## config.mk

```make
export PLATFORM = asap7
export DESIGN_NAME = des_key_schedule
export DESIGN_NICKNAME = d
export VERILOG_FILES = /design/src/rtl/des_key_schedule.sv
export SDC_FILE = /design/constraint.sdc
export NUM_CORES = 1
export LEC_CHECK = 0
export BUFFER_PORTS_ARGS = -buffer_cell BUFx2_ASAP7_75t_R
export CAP_MARGIN = 15
export CORE_UTILIZATION = 59
export CORNER = BC
export CTS_CLUSTER_DIAMETER = 8
export DETAILED_ROUTE_END_ITERATION = 8
export PLACE_DENSITY = 0.89
export SLEW_MARGIN = 20
export SYNTH_ARGS = -nofsm -noshare
export SYNTH_HDL_FRONTEND = slang
export SYNTH_SLANG_ARGS = --single-unit
```

## constraint.sdc

```tcl
# times in ps, capacitances in fF
create_clock -name clk -period 270 [get_ports clk]
set_clock_uncertainty 5 [all_clocks]
set_input_delay 13.5 -clock clk [delete_from_list [all_inputs] [get_ports clk]]
set_output_delay 13.5 -clock clk [all_outputs]
set_load 0.5 [all_outputs]
```

## src/rtl/des_key_schedule.sv

```systemverilog
// DES key schedule: PC-1 on load, per-round C/D rotation and PC-2 subkey generation,
// stepped by the DES control FSM in encrypt (K1..K16) or decrypt (K16..K1) order.
module des_key_schedule (
    input  logic        clk,
    input  logic        rst_n,
    input  logic        load_key,
    input  logic [63:0] key_in,
    input  logic        decrypt,
    input  logic        en_key_schedule,
    input  logic [4:0]  round_count,
    output logic        key_ready,
    output logic [47:0] subkey,
    output logic        subkey_valid,
    output logic [4:0]  subkey_round,
    output logic        sched_error
);

    // Tables list DES bit numbers (1 = MSB of the source vector).
    localparam int PC1_TBL [56] = '{
        57, 49, 41, 33, 25, 17,  9,  1, 58, 50, 42, 34, 26, 18,
        10,  2, 59, 51, 43, 35, 27, 19, 11,  3, 60, 52, 44, 36,
        63, 55, 47, 39, 31, 23, 15,  7, 62, 54, 46, 38, 30, 22,
        14,  6, 61, 53, 45, 37, 29, 21, 13,  5, 28, 20, 12,  4
    };
    localparam int PC2_TBL [48] = '{
        14, 17, 11, 24,  1,  5,  3, 28, 15,  6, 21, 10,
        23, 19, 12,  4, 26,  8, 16,  7, 27, 20, 13,  2,
        41, 52, 31, 37, 47, 55, 30, 40, 51, 45, 33, 48,
        44, 49, 39, 56, 34, 53, 46, 42, 50, 36, 29, 32
    };

    function automatic logic [27:0] rotl(input logic [27:0] v, input logic [1:0] k);
        case (k)
            2'd1:    rotl = {v[26:0], v[27]};
            2'd2:    rotl = {v[25:0], v[27:26]};
            default: rotl = v;
        endcase
    endfunction

    function automatic logic [27:0] rotr(input logic [27:0] v, input logic [1:0] k);
        case (k)
            2'd1:    rotr = {v[0], v[27:1]};
            2'd2:    rotr = {v[1:0], v[27:2]};
            default: rotr = v;
        endcase
    endfunction

    logic [55:0] cd_q, cd_d;
    logic [4:0]  step_q, step_d;
    logic        mode_q, mode_d;
    logic        loaded_q, loaded_d;
    logic [47:0] subkey_q, subkey_d;
    logic        valid_q, valid_d;
    logic [4:0]  round_q, round_d;
    logic        err_q, err_d;

    logic [55:0] pc1_key;
    logic [55:0] cd_rot;
    logic [55:0] cd_wrap;
    logic [47:0] round_key;
    logic [4:0]  step_n;
    logic        single_shift;
    logic [1:0]  rot_amt;
    logic        load_ok;
    logic        step_ok;

    for (genvar gi = 0; gi < 56; gi++) begin : g_pc1
        localparam int SRC = 64 - PC1_TBL[gi];
        assign pc1_key[55-gi] = key_in[SRC];
    end

    for (genvar gi = 0; gi < 48; gi++) begin : g_pc2
        localparam int SRC = 56 - PC2_TBL[gi];
        assign round_key[47-gi] = cd_rot[SRC];
    end

    assign step_n       = step_q + 5'd1;
    assign single_shift = (step_n == 5'd1) || (step_n == 5'd2) ||
                          (step_n == 5'd9) || (step_n == 5'd16);

    always_comb begin
        rot_amt = single_shift ? 2'd1 : 2'd2;
        if (mode_q && step_n == 5'd1) begin
            rot_amt = 2'd0;
        end
    end

    assign cd_rot = mode_q ? {rotr(cd_q[55:28], rot_amt), rotr(cd_q[27:0], rot_amt)}
                           : {rotl(cd_q[55:28], rot_amt), rotl(cd_q[27:0], rot_amt)};

    // Decrypt rotations only total 27 over a block; one more right shift
    // at the wrap restores the PC-1 value so the next block needs no reload.
    assign cd_wrap = {rotr(cd_rot[55:28], 2'd1), rotr(cd_rot[27:0], 2'd1)};

    assign load_ok = load_key && (step_q == 5'd0);
    assign step_ok = en_key_schedule && loaded_q && !load_key && (round_count == step_q);

    always_comb begin
        cd_d     = cd_q;
        step_d   = step_q;
        mode_d   = mode_q;
        loaded_d = loaded_q;
        subkey_d = subkey_q;
        valid_d  = valid_q;
        round_d  = round_q;
        err_d    = (load_key && step_q != 5'd0) || (en_key_schedule && !step_ok);
        if (load_ok) begin
            cd_d     = pc1_key;
            mode_d   = decrypt;
            loaded_d = 1'b1;
            valid_d  = 1'b0;
            round_d  = 5'd0;
        end else if (step_ok) begin
            cd_d     = (mode_q && step_n == 5'd16) ? cd_wrap : cd_rot;
            step_d   = (step_n == 5'd16) ? 5'd0 : step_n;
            subkey_d = round_key;
            valid_d  = 1'b1;
            round_d  = mode_q ? (5'd17 - step_n) : step_n;
        end
    end

    always_ff @(posedge clk) begin
        if (!rst_n) begin
            cd_q     <= '0;
            step_q   <= '0;
            mode_q   <= 1'b0;
            loaded_q <= 1'b0;
            subkey_q <= '0;
            valid_q  <= 1'b0;
            round_q  <= '0;
            err_q    <= 1'b0;
        end else begin
            cd_q     <= cd_d;
            step_q   <= step_d;
            mode_q   <= mode_d;
            loaded_q <= loaded_d;
            subkey_q <= subkey_d;
            valid_q  <= valid_d;
            round_q  <= round_d;
            err_q    <= err_d;
        end
    end

    assign key_ready    = loaded_q;
    assign subkey       = subkey_q;
    assign subkey_valid = valid_q;
    assign subkey_round = round_q;
    assign sched_error  = err_q;

endmodule

```

======== Word-level counts from Yosys, hierarchy flattened ========
Cells that the tools add are included.
word-level totals
  bits in writable memories ............... 0
  bits of input ports ..................... 74
  flip-flop bits (word level) ............. 118
  ROM bits ................................ 0
  memories kept ........................... 0
  bits in latches ......................... 0
operators by class
  equal/unequal tests ..................... 7
  multipliers ............................. 0
  multiplexer cells ....................... 12
  div/mod/pow operators ................... 0
  shift operators ......................... 0
  order comparisons ....................... 0
  reductions and logical operators ........ 19
  add/sub/neg operators ................... 2
  bitwise logic cells ..................... 2
operators with widths
  operator               number
  $mux W56               4
  $pmux W28 S2           4
  $mux W5                2
  $logic_and A1 B1 Y1    8
  $add A5 B1 Y5 const B  1
  $eq A5 B1 Y1 const B   1
  $eq A5 B2 Y1 const B   1
  $eq A5 B4 Y1 const B   1
  $eq A5 B5 Y1           1
  $eq A5 B5 Y1 const B   1
  $logic_not A5 Y1       1
  $reduce_bool A5 Y1     1
  $sub A5 B5 Y5 const A  1
  $logic_or A1 B1 Y1     4
  $mux W2                2
  $eq A2 B1 Y1 const B   1
  $eq A2 B2 Y1 const B   1
  $logic_not A1 Y1       2
  $not A1 Y1             2
  $reduce_and A2 Y1      1
  $reduce_bool A2 Y1     1
  $reduce_or A2 Y1       1

======== Depth between registers and ports, before layout ========
Gate-level depths: netlist of run 1.
  depth after elaboration ................. 13
  gate-level depth with buffers ........... 10

======== Worst setup path before layout of run 1 ========
No wires, ideal clock.
  path kind ............................... reg-to-reg
  start point ............................. reg step_q[3]
  end point ............................... reg cd_q[12]
  setup slack ............................. 21.9 ps
  clock period less this slack ............ 248.1 ps
  required time ........................... 249.7 ps
  cell stages (with the launch flop) ...... 10
  arrival time ............................ 227.9 ps
  cells stage by stage .................... DFFHQNx1 > BUFx6f > OR4x1 > BUFx6f > OA21x2 > BUFx6f > OR4x1 > OA211x2 > AOI21x1 > AO221x2
between the ends
  word-level cells in the longest chain between the ends .. 13
  elaborated cells between the ends (all ways) .. 25
  classes of those cells .................. 1 x add/sub; 7 x eq/ne; 8 x mux; 9 x reduce/logical
RTL lines
  item                                                 line    source
  start, declared                                      49      logic [4:0] step_q, step_d;
  start signal, assigned                               134     step_q <= step_d;
  $add A5 B1 Y5                                        77      assign step_n = step_q + 5'd1;
  $eq A5 B1 Y1 / $eq A5 B2 Y1 (equally long branches)  78, 83
  $logic_or A1 B1 Y1 (2 in series)                     78      assign single_shift = (step_n == 5'd1) || (step_n == 5'd2) ||
  $logic_or A1 B1 Y1                                   79      (step_n == 5'd9) || (step_n == 5'd16);
  $mux W2                                              82      rot_amt = single_shift ? 2'd1 : 2'd2;
  $mux W2                                              83      if (mode_q && step_n == 5'd1) begin
  $eq A2 B2 Y1 / $eq A2 B1 Y1 (equally long branches)  33, 41
  $pmux W28 S2, on equally long branches               33, 41
  $mux W56                                             88      assign cd_rot = mode_q ? {rotr(cd_q[55:28], rot_amt), rotr(cd_q[27:0], rot_amt)}
  $mux W56                                             114     cd_d = (mode_q && step_n == 5'd16) ? cd_wrap : cd_rot;
  $mux W56                                             113     end else if (step_ok) begin
  $mux W56                                             107     if (load_ok) begin
  end signal, assigned                                 124     cd_q <= '0;
  end signal, assigned                                 133     cd_q <= cd_d;
  end, declared                                        48      logic [55:0] cd_q, cd_d;
Several ways; a longest one is shown, not always the timed one. The select of a mux whose other input is x is not followed.
A chain may end at the register's enable or synchronous reset.

======== Final worst setup path of run 1 ========
  start point ............................. reg step_q[0]
  end point ............................... reg cd_q[35]
The elaborated chain is that of the path after synthesis.

==> metrics.txt, run 1 <==
status=finished, violations left; failing checks=negative setup slack; Die Span X=16.5 um; hpwl dp=approximately 2400 um; setup ws final=-0.471 ps; M2 usage=34.6%; Tmin final=270 ps; Area Growth Syn to Fin=21.2%; TritonCTS clock tree=done; sequential area share after synthesis=27.9%; Mapped Area=124 sq um; FMAX=3700 MHz; DR WL/cell=2.63 um; H-tree lvl count=4; drt total wl=about 3700 um; Placer Congestion=0.655; Syn Inst Count=1041; Slew Limit Fails=0; Core Util, Final=between 70 and 80%; Crit Path Max Fanout=8; io pins=between 100 and 150; gr busiest metal=M2; max cap viols=0; placed cell count=1216; initial drt markers=438; Worst Setup End Kind=flop; DR WL M4=693 um; Power Density=around 13000 nW/um^2; via/cell ratio=8.73; clk slew on worst S/H paths=roughly 11 ps; largest net degree at the start of global routing=73; period utilization=100%; Cell variety after synth=41; CTS buffer count=17; GRT Residual Overflow=0; worst slew pin tran=~120 ps; predominant post-synthesis flop cell=DFFHQNx1; Post-DRT Antenna Nets=0; Antenna Diode Count=0; DRC=0; Total Routing Usage GR=16.1%; DIE AREA=271 sq um; clk sinks=118; Synth Register Bits=118; pre-CTS setup slack=0.472 ps; WL M3=1750 um; cell area after layout=150 sq um; M3 Usage GRT=approximately a third; syn_area_per_cell=~0.12 sq um; Setup CP Type=flop to flop; syn_nets=about 1100; postcts setup bufs=0; fin cells=1392; Cell Rows=53; # setup viols final=1; Vias=~12000; M4 Track Usage GR=approximately 6.3%; buffers added on ports=around 120; root buf cell=BUFx4; CP startpoint kind=flop; Placement Cell Area=133 sq um; Max-slew headroom=62.1%; Clock Latency Late Sink=63 ps; Synth warnings=1; first-pass GRT wire length=5570 um; share of layout cells above drive strength 1=46.1%; Die Height=16.5 um; clk buf depth=2; Pleak=between 90 and 100 nW; final hold viol count=0; drt pass-1 iters=4; core area=206 sq um; Synth async-reset ratio=0%; Pwr Total=1.98 mW; number of global-route vias before repair=~11000; Final Net Count=between 1000 and 1500; WL M2=slightly above 1000 um; initial core utilization=between 50 and 60%; most frequent cells in the layout=BUFx2, AO21x1, DFFHQNx1; maximum VDD drop=5420 uV; hold crit path type=input port to flop; Worst EP arrival=316 ps; commonest non-fill, non-tap cell in the layout=BUFx2; CP required=316 ps
synth_stat cells (all sizes together) (5+ instances only):
cell type / n / area (sq um)
AND2: 18 / 1.57
OA22: 6 / 0.875
INV: 99 / 4.33
OR4: 14 / 1.43
AOI21: 13 / 1.52
AOI211: 6 / 1.05
BUF: 112 / 8.63
AOI22: 8 / 1.17
AND4: 5 / 0.510
DFFHQN: 118 / 34.4
XOR2: 8 / 1.28
AO222: 14 / 2.45
AND3: 50 / 4.37
OA211: 93 / 10.8
OAI22: 16 / 2.33
XNOR2: 7 / 1.12
OAI21: 8 / 0.933
NAND2: 30 / 2.62
OR3: 28 / 2.45
AO221: 19 / 2.78
AO21: 142 / 12.4
NOR2: 85 / 7.44
AO32: 39 / 4.55
AOI221: 5 / 1.02
AO33: 11 / 1.60
OR2: 9 / 0.787
OA21: 60 / 6.12
AO22: 5 / 0.656
logic make-up (layout without fill, tap and decap cells):
logic type      count (synthesis)  in the layout  synth area share [%]
compound gates                452            452                  41.9
simple gates                  244            244                  17.7
buf+inv                       211            456                  10.5
flops                         118            118                  27.9
xor+xnor                       15             15                  1.95
fa+ha+maj                       1              1                 0.106
state kept, by name, summed over array words and instances (netlist names):
signal        flops
subkey_round      5
sched_error       1
key_ready         1
mode_q            1
subkey           48
step_q            5
subkey_valid      1
cd_q             56
per-layer routing:
layer	part of all wire [%]	vias up
M1	-	4318
M2	28	6140
M3	48	1468
M6	0.082	0
M5	5.0	6
M4	19	225
M7	0	-
report_power, final:
group | switching, mW | internal [mW]
Clock | 0.293 | 0.593
Sequential | 0.0273 | 0.682
Combinational | 0.176 | 0.205
Total | 0.496 | 1.48
final timing paths:
path	cells after the start	slack, ps	start	end
worst max register to register	7	-0.5	step_q[0]$_SDFFE_PN0P_	cd_q[35]$_SDFFE_PN0P_
worst min register to register	1	31	subkey[43]$_SDFFE_PN0P_	subkey[43]$_SDFFE_PN0P_
worst min-delay path	5	1	key_in[5]	cd_q[39]$_SDFFE_PN0P_
worst max-delay path	7	-0.5	step_q[0]$_SDFFE_PN0P_	cd_q[35]$_SDFFE_PN0P_
cell type report:
cell class / count / area (sq um)
clock buffers: 28 / 5.72
clock inverters: 3 / 0.219
fillers: 887 / 56.6
inverters: 99 / 4.33
multi-input cells: 712 / 76.1
flip-flops and latches: 118 / 34.4
well taps: 106 / 3.09
repair buffers: 326 / 25.8
metrics by stage:
stage / TNS, ps / hold slack [ps]
5_1_grt: -0.421 / 0.370
2_1_floorplan: 0 / 11.3
3_3_place_gp: 0 / 25.0
4_1_cts: 0 / 0.127
3_5_place_dp: 0 / 25.5
6_report: -0.471 / 1.41
repair_timing:
item | in CTS | in global routing
hold endpoints to repair | 58 | 3
resized for setup | 0 | 4
endpoints found under the setup margin | 0 | 10
hold buffers | 142 | 3
critical path, cell delays in order (launching register included):
cell,delay [ps]
DFFHQNx1,54
OR4x1,43
OA21x2,27
BUFx3,23
OR4x1,34
AO33x2,36
AO221x1,27
OAI21x1,7
No activity file was read; power rests on OpenSTA's default activity.
==> inputs of run 2 (changes only) <==
--- a/config.mk
+++ b/config.mk
@@ -11,6 +11,7 @@
 export CORNER = BC
 export CTS_CLUSTER_DIAMETER = 8
 export DETAILED_ROUTE_END_ITERATION = 8
+export MAX_ROUTING_LAYER = M5
 export PLACE_DENSITY = 0.89
 export SLEW_MARGIN = 20
 export SYNTH_ARGS = -nofsm -noshare
==> run 2 against run 1 <==
  * The flow now finishes without violations
  * Combinational power about the same
  * Final area down 0.35%
  * Final cell count up 0.29%
  * Power down 5.9%
  * Sequential power about the same
  * Clock power down 13%
  * Largest cell class unchanged
==> metrics.txt, run 2 (synthesis results as in run 1) <==
status=finished clean (was finished, violations left); Largest register FFs=56 (unchanged); Slew Limit Fails=0 (unchanged); CTS buffer count=17 (unchanged); Flop pwr share=38.1% (was 35.9%); switching share of power=26.2% (was 25.1%); hpwl dp=2450 um (about the same); initial core utilization=59.9% (unchanged); first-pass GRT wire length=5560 um (was 5570 um); Worst Setup End Kind=flop (unchanged); RSZ-0062 raised after global routing=yes; final setup TNS=0 ps (was -0.471 ps); Worst R2R Start=step_q[1]$_SDFFE_PN0P_ (was step_q[0]$_SDFFE_PN0P_); buffers added on ports=121 (unchanged); cell internal pwr=1.37 mW (was 1.48 mW); Core Util, Final=72.3% (was 72.6%); number of global-route vias before repair=10966 (was 10962); Die Span X=16.5 um (unchanged); Worst EP arrival=314 ps (was 316 ps); Largest Register=cd_q (unchanged); most frequent cells in the layout=BUFx2, AO21x1, DFFHQNx1 (unchanged); initial drt markers=506 (was 438); setup ws final=0.277 ps (was -0.471 ps); FMAX=3710 MHz (was 3700 MHz); drt pass-1 iters=4 (unchanged); H-tree lvl count=4 (unchanged); Total Routing Usage GR=21.1% (was 16.1%); # setup viols final=0 (was 1); Crit Path Max Fanout=8 (unchanged); Vias=12232 (was 12157); fin cells=1396 (was 1392); Placement Cell Area=133 sq um (about the same); worst setup path start=step_q[1]$_SDFFE_PN0P_ (was step_q[0]$_SDFFE_PN0P_); placed cell count=1217 (was 1216); largest net degree at the start of global routing=73 (unchanged); hold crit path type=input port to flop (unchanged); Cell Rows=53 (unchanged); DIE AREA=271 sq um (unchanged); power share of the combinational group=20.6% (was 19.3%); CP required=314 ps (was 316 ps); Clock Latency Late Sink=64 ps (was 63 ps); pre-CTS setup slack=3.49 ps (was 0.472 ps); Hold Startpoint=key_in[5] (unchanged); clock network power share=41.3% (was 44.8%); Worst Hold Slack=0.756 ps (was 1.41 ps); Power Density=12500 nW/um^2 (was 13200 nW/um^2); clk sinks=118 (unchanged); cell area after layout=149 sq um (was 150 sq um); max cap viols=0 (unchanged); period utilization=99.9% (was 100%); Max-slew headroom=67.3% (was 62.1%); worst slew pin tran=105 ps (was 121 ps); Die Height=16.5 um (unchanged); Pwr Total=1.86 mW (was 1.98 mW); drt total wl=3720 um (was 3660 um); Final Net Count=1353 (was 1348); maximum VDD drop=4590 uV (was 5420 uV); Antenna Diode Count=0 (unchanged); via/cell ratio=8.76 (was 8.73); TritonCTS clock tree=done (unchanged); CP startpoint kind=flop (unchanged); io pins=130 (unchanged); switching power=0.486 mW (was 0.496 mW); Pleak=98.6 nW (was 99.0 nW); commonest non-fill, non-tap cell in the layout=BUFx2 (unchanged); Setup CP Type=flop to flop (unchanged); root buf cell=BUFx4 (unchanged); DR WL/cell=2.66 um (was 2.63 um); GRT Residual Overflow=0 (unchanged); core area=206 sq um (unchanged); final hold viol count=0 (unchanged); Tmin final=270 ps (about the same); clk buf depth=2 (unchanged); clk slew on worst S/H paths=11 ps (about the same); Post-DRT Antenna Nets=0 (unchanged); DRC=0 (unchanged); Area Growth Syn to Fin=20.8% (was 21.2%); Placer Congestion=0.721 (was 0.655); share of layout cells above drive strength 1=46.3% (was 46.1%)
-- run 2: changes by cell type in the layout (fill, tap and decap cells not counted), sizes merged --
cell	change
BUF	+6
INV	-2
-- run 2: worst paths after layout --
check | endpoint | slack (ps) | cells after the start
worst max-delay path | cd_q[35]$_SDFFE_PN0P_ | 0.3 | 7
worst min-delay path | cd_q[39]$_SDFFE_PN0P_ | 0.8 | 5
worst max register to register | cd_q[35]$_SDFFE_PN0P_ | 0.3 | 7
worst min register to register | subkey[43]$_SDFFE_PN0P_ | 31 | 1
-- run 2: final cells by class --
class	count	area, sq um
inverter	99	4.33
timing repair buffer	331	26.2
multi-input combinational	712	76.2
sequential	118	34.4
tap	106	3.09
clock inverter	1	0.0729
fill	955	57.1
clock buffer	29	4.90
-- run 2: what timing repair did --
item                                    in CTS  in global routing
endpoints found under the setup margin       0                  9
hold endpoints to repair                    58                  4
setup buffers                                0                  2
hold buffers                               143                  4
resized for setup                            0                  5
-- run 2: power groups by stage --
stage               Sequential (mW)  Clock (mW)  Combinational, mW
floorplan                     0.722           0              0.268
global placement              0.726           0              0.321
detailed placement            0.727           0              0.323
CTS                           0.709       0.760              0.372
global route                  0.710       0.786              0.391
finish                        0.709       0.768              0.382
-- run 2: critical path, cell delays in order (launching register included) --
cell and delay (ps):
DFFHQNx2 53, OR4x1 37, OA21x2 26, BUFx3 23
OR4x1 34, AO33x2 36, AO221x1 27, OAI21x1 8
-- run 2: per-layer routing --
layer,wire length (um),track usage (%)
M4,709,5.49
M7,0,-
M6,0,-
M2,1060,35.7
M5,211,5.78
M3,1740,32.1
